==> src/rtl/cdc_pkg.sv <==
// Shared definitions for the clk_tx-side handshake controller.
package cdc_pkg;

  // Handshake controller states.
  typedef enum logic [1:0] {
    IDLE = 2'd0,
    REQ  = 2'd1,
    REL  = 2'd2
  } hs_state_e;

  // Number of cycles a phase may wait for the acknowledge before giving up.
  function automatic int unsigned to_limit(input int unsigned w);
    return (32'd1 << w) - 32'd1;
  endfunction

endpackage

==> src/rtl/rr_arbiter.sv <==
// Combinational round-robin picker: first request at or after ptr_i, wrapping.
module rr_arbiter #(
  parameter int N  = 4,
  parameter int IW = (N > 1) ? $clog2(N) : 1
) (
  input  logic [N-1:0]  req_i,
  input  logic [IW-1:0] ptr_i,
  output logic [N-1:0]  gnt_o,
  output logic [IW-1:0] idx_o,
  output logic          any_o
);

  // Walk the requesters starting at the pointer and keep the first hit.
  always_comb begin
    int  cand;
    logic hit;
    gnt_o = '0;
    idx_o = '0;
    any_o = 1'b0;
    cand  = 0;
    hit   = 1'b0;
    for (int k = 0; k < N; k++) begin
      cand = (int'(ptr_i) + k) % N;
      hit  = !any_o && req_i[IW'(cand)];
      gnt_o[IW'(cand)] = gnt_o[IW'(cand)] | hit;
      idx_o = hit ? IW'(cand) : idx_o;
      any_o = any_o | hit;
    end
  end

endmodule

==> src/rtl/cdc_hs_arbiter.sv <==
// Transmit-side controller: round-robin grant, word capture and 4-phase
// req/ack sequencing toward a two-flop synchronizer, with stuck-ack timeout.
module cdc_hs_arbiter
  import cdc_pkg::*;
#(
  parameter int NUM_REQ = 4,
  parameter int DATA_W  = 8,
  parameter int TO_W    = 8
) (
  input  logic                        clk_tx,
  input  logic                        rst_n,
  input  logic [NUM_REQ-1:0]          req_valid,
  input  logic [NUM_REQ*DATA_W-1:0]   req_data,
  output logic [NUM_REQ-1:0]          req_ready,
  output logic                        xfer_req,
  output logic [DATA_W-1:0]           xfer_data,
  input  logic                        xfer_ack_sync,
  output logic [$clog2(NUM_REQ)-1:0]  grant_id,
  output logic                        busy,
  output logic                        done,
  output logic                        to_err,
  input  logic                        err_clr
);

  localparam int GID_W = $clog2(NUM_REQ);
  localparam logic [TO_W-1:0]  TO_LIMIT = TO_W'(to_limit(TO_W));
  localparam logic [GID_W-1:0] LAST_ID  = GID_W'(NUM_REQ - 1);

  hs_state_e          state_q, state_d;
  logic [GID_W-1:0]   rr_ptr_q, rr_ptr_d;
  logic [TO_W-1:0]    cnt_q, cnt_d;
  logic [TO_W-1:0]    cnt_inc;
  logic [DATA_W-1:0]  xfer_data_q, xfer_data_d;
  logic [GID_W-1:0]   grant_id_q, grant_id_d;
  logic               xfer_req_q, xfer_req_d;
  logic               busy_q, busy_d;
  logic               done_q, done_d;
  logic               to_err_q, to_err_d;
  logic               tout_q, tout_d;   // a timeout already hit this transfer
  logic               set_err;

  logic [NUM_REQ-1:0] arb_gnt;
  logic [GID_W-1:0]   arb_idx;
  logic               arb_any;
  logic [DATA_W-1:0]  win_data;

  rr_arbiter #(
    .N  (NUM_REQ),
    .IW (GID_W)
  ) u_rr_arbiter (
    .req_i (req_valid),
    .ptr_i (rr_ptr_q),
    .gnt_o (arb_gnt),
    .idx_o (arb_idx),
    .any_o (arb_any)
  );

  // One-hot AND-OR mux of the winning requester's data word.
  always_comb begin
    win_data = '0;
    for (int i = 0; i < NUM_REQ; i++) begin
      win_data = win_data | (req_data[i*DATA_W +: DATA_W] & {DATA_W{arb_gnt[i]}});
    end
  end

  // Next-state, grant, timeout and output-register computation.
  always_comb begin
    state_d     = state_q;
    rr_ptr_d    = rr_ptr_q;
    cnt_d       = cnt_q;
    xfer_data_d = xfer_data_q;
    grant_id_d  = grant_id_q;
    tout_d      = tout_q;
    done_d      = 1'b0;
    set_err     = 1'b0;
    req_ready   = '0;
    cnt_inc     = cnt_q + TO_W'(1);

    case (state_q)
      IDLE: begin
        // A still-high ack belongs to the previous transfer: hold off.
        if (arb_any && !xfer_ack_sync) begin
          req_ready   = arb_gnt;
          xfer_data_d = win_data;
          grant_id_d  = arb_idx;
          rr_ptr_d    = (arb_idx == LAST_ID) ? '0 : arb_idx + GID_W'(1);
          cnt_d       = '0;
          tout_d      = 1'b0;
          state_d     = REQ;
        end else begin
          state_d     = IDLE;
        end
      end
      REQ: begin
        if (xfer_ack_sync) begin
          cnt_d   = '0;
          state_d = REL;
        end else if (cnt_inc == TO_LIMIT) begin
          cnt_d   = '0;
          set_err = 1'b1;
          tout_d  = 1'b1;
          state_d = REL;
        end else begin
          cnt_d   = cnt_inc;
        end
      end
      REL: begin
        if (!xfer_ack_sync) begin
          done_d  = !tout_q;
          cnt_d   = '0;
          state_d = IDLE;
        end else if (cnt_inc == TO_LIMIT) begin
          set_err = 1'b1;
          cnt_d   = '0;
          state_d = IDLE;
        end else begin
          cnt_d   = cnt_inc;
        end
      end
      default: begin
        cnt_d   = '0;
        state_d = IDLE;
      end
    endcase

    // A new timeout beats a simultaneous clear.
    if (set_err) begin
      to_err_d = 1'b1;
    end else if (err_clr) begin
      to_err_d = 1'b0;
    end else begin
      to_err_d = to_err_q;
    end

    xfer_req_d = (state_d == REQ);
    busy_d     = (state_d != IDLE);
  end

  // State and output registers; reset drops xfer_req immediately.
  always_ff @(posedge clk_tx or negedge rst_n) begin
    if (!rst_n) begin
      state_q     <= IDLE;
      rr_ptr_q    <= '0;
      cnt_q       <= '0;
      xfer_data_q <= '0;
      grant_id_q  <= '0;
      xfer_req_q  <= 1'b0;
      busy_q      <= 1'b0;
      done_q      <= 1'b0;
      to_err_q    <= 1'b0;
      tout_q      <= 1'b0;
    end else begin
      state_q     <= state_d;
      rr_ptr_q    <= rr_ptr_d;
      cnt_q       <= cnt_d;
      xfer_data_q <= xfer_data_d;
      grant_id_q  <= grant_id_d;
      xfer_req_q  <= xfer_req_d;
      busy_q      <= busy_d;
      done_q      <= done_d;
      to_err_q    <= to_err_d;
      tout_q      <= tout_d;
    end
  end

  assign xfer_req  = xfer_req_q;
  assign xfer_data = xfer_data_q;
  assign grant_id  = grant_id_q;
  assign busy      = busy_q;
  assign done      = done_q;
  assign to_err    = to_err_q;

endmodule

==> config.mk <==
export PLATFORM = ihp-sg13g2
export DESIGN_NAME = cdc_hs_arbiter
export DESIGN_NICKNAME = d
export VERILOG_FILES = /design/src/rtl/cdc_pkg.sv /design/src/rtl/rr_arbiter.sv /design/src/rtl/cdc_hs_arbiter.sv
export SDC_FILE = /design/constraint.sdc
export NUM_CORES = 1
export LEC_CHECK = 0
export BUFFER_PORTS_ARGS = -buffer_cell sg13g2_buf_2
export CAP_MARGIN = 20
export CORE_MARGIN = 22
export CORE_UTILIZATION = 50
export CTS_BUF_LIST = sg13g2_buf_16
export CTS_CLUSTER_DIAMETER = 50
export DETAILED_ROUTE_END_ITERATION = 10
export PLACE_DENSITY_LB_ADDON = 0.08
export SLEW_MARGIN = 20
export SYNTH_ARGS = -nofsm -noshare
export SYNTH_HDL_FRONTEND = slang
export SYNTH_SLANG_ARGS = --single-unit
==> constraint.sdc <==
create_clock -name clk_tx -period 1.7 [get_ports clk_tx]
set_input_delay 0.34 -clock clk_tx [delete_from_list [all_inputs] [get_ports clk_tx]]
set_output_delay 0.34 -clock clk_tx [all_outputs]
set_load 0.1 [all_outputs]
# Word-level counts from Yosys, hierarchy flattened
# Cells that the tools add are included.
[totals] register_bits=27 wordCells=130 output_inout_bits=18
[classes] n_mux=65 n_addsub=5 reduce_logical=19 bitwise_logic=15 magnitude_cmp=8 n_eq_ne=8
[ops] op="$and A8 B8 Y8" count=4
[ops] op="$mux W8" count=4
[ops] op="$mux W1" count=31
[ops] op="$or A8 B8 Y8" count=3
[ops] op="$pmux W8 S3" count=1
[ops] op="$mux W2" count=9
[ops] op="$bmux W1 S2" count=8
[ops] op="$lt A2 B4 Y1 const B" count=4
[ops] op="$bwmux W4" count=3
[ops] op="$add A8 B1 Y8 const B" count=1
[ops] op="$demux W1 S2" count=4
[ops] op="$eq A8 B8 Y1 const B" count=1
[ops] op="$ge A2 B1 Y1 const B" count=4
[ops] op="$logic_and A1 B1 Y1" count=8
[ops] op="$mux W4" count=2
[ops] op="$or A1 B1 Y1" count=7
[ops] op="$ne A2 B2 Y1 const B" count=3
[ops] op="$pmux W2 S3" count=1
[ops] op="$reduce_bool A2 Y1" count=3
[ops] op="$logic_not A1 Y1" count=5
[ops] op="$add A2 B1 Y2 const B" count=2
[ops] op="$add A2 B2 Y2 const B" count=2
[ops] op="$and A4 B4 Y4" count=1
[ops] op="$eq A2 B1 Y1 const B" count=2
[ops] op="other kinds (5)" count=7

# Logic depth before layout (Yosys ltp)
# Gate-level depths: netlist (run 1).
[logic_depth] depth_word=24 depth_mapped=7 depth_no_buf=5

# Hierarchy
# Synthesis (run 1) repeated with hierarchy kept, for this count alone.
[unflattened] cells_unflattened=166 hier_area_um2=2621.2
[by_module_without_submodules] mod="cdc_hs_arbiter" cells_each=139 area_per_inst_um2=2389.0 seq_area_each_um2=1273.7 instances=1
[by_module_without_submodules] mod="rr_arbiter" cells_each=27 area_per_inst_um2=232.2 seq_area_each_um2=0.0 instances=1

# Worst setup path after synthesis (run 1)
# No wires, ideal clock.
[synth_timing] path_type="register to register" startpoint="register xfer_req (netlist name)" endpoint="register xfer_data_q[0] (netlist: xfer_data[0])" setup_time_ns=0.130 t_arrival_ns=1.920 path_stages_with_launch=7 required_ns=1.570 synth_period_minus_slack_ns=2.050 path_slack_ns=-0.350 path_cell_list="dfrbpq_1 buf_1 or3_1 buf_4 nor4_2 a22oi_1 o21ai_1"
[synth_lines] element="to (signal assigned)" line_no="cdc_hs_arbiter.sv:156" source="xfer_data_q <= xfer_data_d;"
[synth_lines] element="to (decl)" line_no="cdc_hs_arbiter.sv:33" source="logic [DATA_W-1:0] xfer_data_q, xfer_data_d;"

# Worst setup path after layout (run 1)
[layout_timing] startpoint="input port xfer_ack_sync" endpoint="output port req_ready[1]"
[layout_between] elab_chain_cells=4
[layout_lines] element="from (decl)" line_no="cdc_hs_arbiter.sv:17" source="input logic xfer_ack_sync,"
[layout_lines] element="$logic_not A1 Y1"
[layout_lines] element="$logic_and A1 B1 Y1" line_no="cdc_hs_arbiter.sv:82" source="if (arb_any && !xfer_ack_sync) begin"
[layout_lines] element="$mux W4" line_no="cdc_hs_arbiter.sv:82"
[layout_lines] element="$mux W4" line_no="cdc_hs_arbiter.sv:79" source="case (state_q)"
[layout_lines] element="to (decl)" line_no="cdc_hs_arbiter.sv:14" source="output logic [NUM_REQ-1:0] req_ready,"
# No other way between the ends.

==> results of run 1 <==
-- flip-flops by register name, summed over array words and instances (netlist names) --
register,cells
busy,1
cnt_q,8
done,1
grant_id,2
rr_ptr_q,2
state_q,1
to_err,1
tout_q,1
xfer_data,8
xfer_req,1
-- Yosys cell counts, drive strengths merged, types with 2 or more instances --
| master | number |
|---|---|
| nor3 | 2 |
| mux2 | 2 |
| nand2 | 7 |
| nand4 | 3 |
| inv | 20 |
| a22oi | 9 |
| dfrbpq | 26 |
| nor2 | 13 |
| nor4 | 4 |
| nand3 | 2 |
| o21ai | 21 |
| nand3b | 2 |
| xor2 | 3 |
| a21oi | 15 |
| buf | 9 |
| nand2b | 10 |
| nor2b | 2 |
| a21o | 3 |
| or2 | 2 |
-- per-layer routing --
layer | vias to the layer above | share of wire [%] | global-route usage [%]
Metal1 | 664 | - | -
Metal2 | 571 | 52 | 13.9
Metal3 | 26 | 45 | 9.05
Metal4 | 0 | 2.1 | 0
Metal5 | - | 0 | 0
-- kinds of logic (layout without fill, tap and decap cells) --
logic type	count (synthesis)	in the layout
XOR/XNOR	4	4
AND/OR/NAND/NOR	50	50
multiplexers	2	2
buffers and inverters	29	79
AO/OA/AOI/OAI	48	48
other	1	2
flip-flops	26	26
-- final cells by class --
cell class | instances | area (sq um) | area share, %
clock buffers | 5 | 227 | 7.23
flip-flops and latches | 26 | 1280 | 40.6
clock inverters | 3 | 16.3 | 0.520
inverters | 20 | 109 | 3.47
repair buffers | 51 | 477 | 15.2
multi-input cells | 104 | 1020 | 32.5
tie cells | 2 | 14.5 | 0.462
-- placed cells by master, fill, tap and decap left out, types with 6 or more instances in the layout --
cell      Yosys  final
nand2b_1     10     10
nor2_1       13     13
a21oi_1      15     15
nand2_1       7      7
buf_1         6     12
o21ai_1      21     21
dfrbpq_1     26     25
a22oi_1       9      9
buf_16        0      6
inv_1        20     23
buf_2         1     38
-- worst max path at each step --
stage | to | startpoint | slack [ps]
global route | req_ready[1] | xfer_ack_sync | 120
global placement | req_ready[1] | xfer_ack_sync | 200
floorplan | xfer_data[0]$_DFFE_PN0P_ | xfer_ack_sync | -300
detailed placement | xfer_data[0]$_DFFE_PN0P_ | xfer_ack_sync | 180
CTS | req_ready[1] | xfer_ack_sync | 190
finish | req_ready[1] | xfer_ack_sync | 210
-- stage by stage --
stage,total power [uW],worst slack [ps],hold slack (ps),utilization [%]
final,2470,209,284,65.4
after global routing,2560,125,309,65.4
after CTS,2480,193,289,65.4
after detailed placement,1860,181,281,60.3
after global placement,1840,200,276,60.3
after floorplan,1680,-297,252,-
-- power groups by stage --
stage	Combinational (uW)	Clock, uW	Sequential, uW
after floorplan	242	0	1440
after global placement	727	0	1120
after detailed placement	739	0	1120
after CTS	740	626	1120
after global routing	780	651	1130
final	738	615	1120
==> impl_metrics.py, run 1 <==
metrics = {
    "run_status": {
        "status": "finished, final reports clean",
    },
    "worst_hold_path": {
        "whs_endpoint": "done$_DFF_PN0_",
        "hold_depth": 1,
        "hp-start": "tout_q$_DFFE_PN0P_",
        "hp-class": "reg -> reg",
    },
    "cts": {
        "clkTransAtPathRegs_ps": 20,
        "tritoncts": "done",
        "clkLatencyLatePin_ps": 140,
        "clock-sinks": 26,
        "cts_setup_buffers": 0,
        "cts_root_buffer": "buf_16",
        "ctsHoldBuffers": 0,
        "numCtsBuffers": 5,
        "clk_path_buf_depth": 2,
        "htreeDepth": 2,
        "cts_resized": 0,
    },
    "sta": {
        "finalHoldViolations": 0,
        "max_slew_margin_pct": 89.6,
        "rsz0062_at_grt": "false",
        "fmax_mhz": 671,
        "tightest_slew_ps": 262,
        "fin_worst_skew_ps": 0.682,
        "finalSetupViolCount": 0,
        "final.setup.tns_ps": 0,
        "drv_slew": 0,
        "fin_crit_sh_pct": 87.7,
        "finalCriticalPeriod_ps": 1490,
        "drv_fanout": 0,
    },
    "pwr": {
        "pwr-share-clk_pct": 24.9,
        "ir_drop_v": 0.00848,
        "p_switching_uw": 812,
        "power_density_nw_per_um2": 788,
        "leakage_uw": 0.126,
        "p_seq_share_pct": 45.3,
        "internal_power_uw": 1660,
        "netSwitchingFraction_pct": 32.8,
        "p_comb_share_pct": 29.9,
    },
    "yosys": {
        "synth_compound_area_share_pct": 18.5,
        "syn_area_sq_um": 2500,
        "netlist_instances": 160,
        "syn_area_per_cell_sq_um": 15.6,
        "yosysWarnings": 1,
        "synth_area_leader_cell": "dfrbpq_1",
        "yosysUniqueCellTypes": 28,
        "synth_xor_area_share_pct": 2.32,
        "synth_comb_area_leader": "simple AND/OR/NAND/NOR gates",
        "yosys_most_used_dff": "dfrbpq_1",
        "synthSimpleGateAreaFrac_pct": 18.5,
        "synth_top_area_share_pct": 51.0,
        "synth-seq-cells": 26,
        "synth_mux_area_share_pct": 1.45,
        "synth_seq_area_share_pct": 51.0,
        "synth_area_leaders": "dfrbpq_1 51%, o21ai_1 7.6%, a21oi_1 5.4%",
    },
    "flow_run": {
        "maxCapViolations": 0,
    },
    "place": {
        "gp_congestion": 0.553,
        "placed_cells": 203,
        "placed_cell_area_sq_um": 2900,
        "io_buffers": 39,
        "hpwl_mm": 3.97,
    },
    "routing": {
        "dr_wl_metal3_mm": 2.27,
        "via_per_inst": 5.98,
        "first_pass_iters": 4,
        "drt_wl_total_mm": 5.00,
        "final_antenna_net_count": 0,
        "wl_metal4_um": 107,
        "vias": 1261,
        "wire_per_inst_um": 23.7,
        "drt-initial-drc-count": 108,
        "route.detailed.drc": 0,
        "wl_metal2_mm": 2.62,
    },
    "setup_path": {
        "cp.depth": 5,
        "cp_cell_sequence": "buf_2 > or2_1 > or3_1 > nor4_2 > buf_16",
        "cp-start-kind": "input port",
        "r2r_end": "xfer_data[0]$_DFFE_PN0P_",
        "worstPathMaxFanout": 4,
        "r2r-start": "state_q[1]$_DFF_PN0_",
        "crit_type": "in -> out",
        "critPathTopFamily": "simple AND/OR/NAND/NOR gates",
        "regToRegSetupSlack_ps": 350,
        "critical_path_arrival_ps": 1150,
        "crit_buf_inv": 2,
        "cpMaxStageDelayCell": "nor4_2",
        "crit_required_ps": 1360,
        "end_kind": "primary output",
        "max_stage_delay_ps": 270,
        "reg2reg_depth": 6,
    },
    "global_routing": {
        "grt_pass1_wl_mm": 7.64,
        "grt_usage_pct": 5.58,
        "grt_pass1_vias": 1251,
        "gr-total-overflow": 0,
        "grt_start_max_net_pins": 9,
        "antenna_found_initial": 0,
    },
    "floorplanning": {
        "die_h_um": 115,
        "tapCellCount": 0,
        "die_area_sq_um": 13200,
        "io_pins": 58,
        "coreArea_sq_um": 4800,
        "rows": 18,
        "fp.dieW_um": 115,
        "start_util_pct": 52.1,
    },
    "cells_and_area": {
        "final.fill_count": 244,
        "drive_above_1_share_pct": 21.8,
        "instances_no_fill": 211,
        "stdcell_area_sq_um": 3140,
        "nNetsFinal": 250,
        "area_growth_pct": 25.5,
        "diodes": 0,
    },
}
No activity file was read; power rests on OpenSTA's default activity.
==> inputs of run 2 (changes only) <==
Settings changed: CORE_UTILIZATION 50 to 53.
Clock period 1.7 ns to 1.9 ns, I/O delays scaled along.
==> impl_metrics.py, run 2 (synthesis results as in run 1) <==
metrics = {
    "run_status": {
        "status": "finished, final reports clean",
    },
    "setup_path": {
        "crit_buf_inv": 2,
        "critPathTopFamily": "simple AND/OR/NAND/NOR gates",
        "critical_path_arrival_ps": 1300,
        "max_stage_delay_ps": 310,
        "cp_cell_sequence": "buf_2 > or2_1 > or3_1 > nor4_2 > buf_16",
        "crit_type": "in -> out",
        "worstPathMaxFanout": 8,
        "cp-start-kind": "input port",
        "end_kind": "primary output",
        "crit_required_ps": 1520,
        "cpMaxStageDelayCell": "nor4_2",
    },
    "sta": {
        "finalSetupViolCount": 0,
        "worst_slack_ps": 216,
        "fin_crit_sh_pct": 88.6,
        "tightest_slew_ps": 407,
        "fin_worst_skew_ps": 1.12,
        "fmax_mhz": 594,
        "drv_slew": 0,
        "finalHoldViolations": 0,
        "rsz0062_at_grt": "false",
        "max_slew_margin_pct": 83.8,
        "finalCriticalPeriod_ps": 1680,
        "drv_fanout": 0,
    },
    "global_routing": {
        "grt_start_max_net_pins": 9,
        "grt_pass1_wl_mm": 7.78,
        "antenna_found_initial": 0,
        "grt_usage_pct": 5.48,
        "gr-total-overflow": 0,
        "grt_pass1_vias": 1273,
    },
    "routing": {
        "wire_per_inst_um": 23.7,
        "drt_wl_total_mm": 4.90,
        "vias": 1248,
        "via_per_inst": 6.03,
        "route.detailed.drc": 0,
        "first_pass_iters": 4,
        "drt-initial-drc-count": 112,
        "final_antenna_net_count": 0,
    },
    "cells_and_area": {
        "seq_area_sq_um": 1280,
        "instances_no_fill": 207,
        "diodes": 0,
        "multi_input_area_sq_um": 1020,
        "stdcell_area_sq_um": 3110,
        "final_cell_mix": "38 x buf_2, 25 x dfrbpq_1, 22 x inv_1",
        "nNetsFinal": 247,
        "final.fill_count": 219,
        "mostFrequentLayoutCell": "buf_2",
        "area_growth_pct": 24.5,
        "drive_above_1_share_pct": 22.2,
    },
    "cts": {
        "cts_resized": 0,
        "clk_path_buf_depth": 2,
        "numCtsBuffers": 5,
        "clkLatencyLatePin_ps": 130,
        "clock-sinks": 26,
        "tritoncts": "done",
        "htreeDepth": 2,
        "clkTransAtPathRegs_ps": 20,
        "cts_setup_buffers": 0,
        "ctsHoldBuffers": 0,
        "cts_root_buffer": "buf_16",
    },
    "floorplanning": {
        "io_pins": 58,
        "tapCellCount": 0,
        "rows": 17,
        "die_h_um": 113,
        "coreArea_sq_um": 4380,
        "start_util_pct": 57.1,
        "fp.dieW_um": 113,
        "die_area_sq_um": 12700,
    },
    "place": {
        "placed_cells": 200,
        "gp_congestion": 0.537,
        "io_buffers": 39,
        "placed_cell_area_sq_um": 2870,
        "hpwl_mm": 3.83,
        "pre_cts_ws_ps": 238,
    },
    "pwr": {
        "ir_drop_v": 0.00774,
        "finalPower_uw": 2200,
        "power_density_nw_per_um2": 707,
        "leakage_uw": 0.0993,
    },
    "flow_run": {
        "maxCapViolations": 0,
    },
    "worst_hold_path": {
        "hp-class": "reg -> reg",
    },
}
run 2: cell count changes in the layout (fill, tap and decap cells not counted), sizes merged:
cell and change:
buf -3, inv -1
run 2: cell type report:
cell class	count	share of cell area [%]
Multi-Input combinational cell	104	32.8
Timing Repair Buffer	48	14.6
Sequential cell	26	41.0
Clock buffer	5	7.29
Clock inverter	2	0.350
Tie cell	2	0.466
Inverter	20	3.50
run 2: worst paths after layout:
kind                       slack (ps)  cells past startpoint                 start                  endpoint
max reg2reg                       440                      6  state_q[1]$_DFF_PN0_  xfer_data[2]$_DFFE_PN0P_
min reg2reg                       280                      1    tout_q$_DFFE_PN0P_            done$_DFF_PN0_
max in group asynchronous        1140                      2                 rst_n            done$_DFF_PN0_
max                               220                      5         xfer_ack_sync              req_ready[1]
min in group asynchronous         470                      1                 rst_n      cnt_q[4]$_DFFE_PN0P_
min                               280                      1    tout_q$_DFFE_PN0P_            done$_DFF_PN0_
run 2: through the flow:
stage	utilization [%]	TNS [ps]	hold WS [ps]
2_1_floorplan	-	-1330	252
3_3_place_gp	65.6	0	267
3_5_place_dp	65.6	0	271
4_1_cts	71.0	0	276
5_1_grt	71.0	0	294
6_report	71.0	0	276
run 2: layer usage:
metal	wire [um]	global-route usage [%]	up-vias
Metal5	0	0	-
Metal4	89	0.231	0
Metal3	2140	8.81	19
Metal2	2670	13.5	575
Metal1	-	-	654
run 2: report_power, final:
part	switching [uW]	internal [uW]
registers	71.7	928
logic	496	166
clock network	152	386
total	720	1480
==> inputs of run 3 (changes only) <==
Settings changed: RECOVER_POWER from default to 100.
==> impl_metrics.py, run 3 (synthesis results as in run 1) <==
metrics = {
    "setup_path": {
        "crit_type": "in -> out",
        "cp_cell_sequence": "buf_2 > inv_1 > a22oi_1 > o21ai_1 > nand4_1 > inv_1 > buf_1",
        "r2r_end": "xfer_data[2]$_DFFE_PN0P_",
        "regToRegSetupSlack_ps": 540,
        "reg2reg_depth": 6,
        "critical_path_arrival_ps": 1330,
        "end_kind": "primary output",
        "cp-start-kind": "input port",
        "worstPathMaxFanout": 3,
        "max_stage_delay_ps": 350,
        "path_common_cell": "inv_1",
        "r2r-start": "state_q[1]$_DFF_PN0_",
        "cpMaxStageDelayCell": "buf_1",
        "crit_required_ps": 1520,
        "startpoint": "req_valid[1]",
    },
    "floorplanning": {
        "die_area_sq_um": 12700,
        "io_pins": 58,
        "fp.dieW_um": 113,
        "die_h_um": 113,
        "tapCellCount": 0,
        "coreArea_sq_um": 4380,
        "rows": 17,
        "start_util_pct": 57.1,
    },
    "pwr": {
        "ir_drop_v": 0.00743,
        "power_density_nw_per_um2": 713,
        "finalPower_uw": 2170,
        "leakage_uw": 0.0993,
    },
    "cts": {
        "htreeDepth": 2,
        "clk_path_buf_depth": 2,
        "numCtsBuffers": 5,
        "ctsHoldBuffers": 0,
        "cts_setup_buffers": 0,
        "cts_root_buffer": "buf_16",
        "clock-sinks": 26,
        "clkLatencyLatePin_ps": 130,
        "tritoncts": "done",
        "clkTransAtPathRegs_ps": 20,
        "cts_resized": 0,
    },
    "sta": {
        "drv_fanout": 0,
        "drv_slew": 0,
        "final.setup.tns_ps": 0,
        "finalSetupViolCount": 0,
        "tightest_slew_ps": 432,
        "rsz0062_at_grt": "false",
        "worst_slack_ps": 190,
        "max_slew_margin_pct": 82.8,
        "finalHoldViolations": 0,
        "fmax_mhz": 585,
        "finalCriticalPeriod_ps": 1710,
        "fin_crit_sh_pct": 90.0,
        "fin_worst_skew_ps": 1.03,
    },
    "global_routing": {
        "antenna_found_initial": 0,
        "grt_pass1_wl_mm": 7.78,
        "gr-total-overflow": 0,
        "grt_start_max_net_pins": 9,
        "grt_usage_pct": 5.48,
        "grt_pass1_vias": 1273,
    },
    "routing": {
        "vias": 1251,
        "via_per_inst": 6.04,
        "wl_metal2_mm": 2.70,
        "drt_wl_total_mm": 4.92,
        "dr_wl_metal3_mm": 2.13,
        "first_pass_iters": 4,
        "final_antenna_net_count": 0,
        "route.detailed.drc": 0,
        "wire_per_inst_um": 23.7,
        "drt-initial-drc-count": 111,
        "wl_metal4_um": 86,
    },
    "place": {
        "pre_cts_ws_ps": 238,
        "io_buffers": 39,
        "gp_congestion": 0.537,
        "hpwl_mm": 3.83,
        "placed_cell_area_sq_um": 2870,
    },
    "cells_and_area": {
        "area_growth_pct": 21.7,
        "final_cell_mix": "26 x dfrbpq_1, 26 x buf_1, 22 x inv_1, 22 x buf_2, 21 x o21ai_1",
        "drive_above_1_share_pct": 13.5,
        "nNetsFinal": 247,
        "diodes": 0,
        "stdcell_area_sq_um": 3040,
    },
    "worst_hold_path": {
        "hp-start": "tout_q$_DFFE_PN0P_",
        "hold_depth": 1,
        "hp-class": "reg -> reg",
        "whs_endpoint": "done$_DFF_PN0_",
    },
    "flow_run": {
        "maxCapViolations": 0,
    },
    "run_status": {
        "status": "finished, final reports clean",
    },
}
-- run 3: changes by cell type in the layout (fill, tap and decap cells not counted) --
cell	change
buf_2	-16
buf_1	+17
dfrbpq_1	+1
dfrbpq_2	-1
buf_16	-1
-- run 3: per-stage QoR --
stage,util (%),hold WS [ps],cells
final,69.5,277,207
after detailed placement,65.6,271,200
after floorplan,-,252,161
after global placement,65.6,267,200
after CTS,71.0,276,207
after global routing,69.5,294,207
-- run 3: power by group --
group | switching [uW] | internal [uW] | total [uW]
sequential | 70.8 | 927 | 998
combinational | 494 | 138 | 632
clock | 153 | 386 | 539
total | 718 | 1450 | 2170
-- run 3: area by class of cell --
cell class,instances,area (sq um)
fill,230,1340
sequential,26,1270
multi-input combinational,104,1020
timing repair buffer,48,388
clock buffer,5,227
inverter,20,109
tie,2,14.5
clock inverter,2,10.9
-- run 3: per-layer routing --
layer | track usage (%) | part of all wire, % | vias up
Metal3 | 8.81 | 43 | 21
Metal2 | 13.5 | 55 | 576
Metal1 | - | - | 654
Metal5 | 0 | 0 | -
Metal4 | 0.231 | 1.7 | 0
-- run 3: critical path, delay by kind of cell --
family	cells	cell delay, ps
compound gates	2	220
buf+inv	4	550
simple gates	1	170
-- run 3: how the worst max path moves through the flow --
| stage | to | slack [ps] | depth (start not counted) |
|---|---|---|---|
| global route | req_ready[1] | 110 | 5 |
| detailed placement | req_ready[1] | 240 | 5 |
| global placement | req_ready[1] | 250 | 5 |
| floorplan | req_ready[1] | -150 | 5 |
| CTS | req_ready[1] | 220 | 5 |
| finish | req_ready[0] | 190 | 7 |
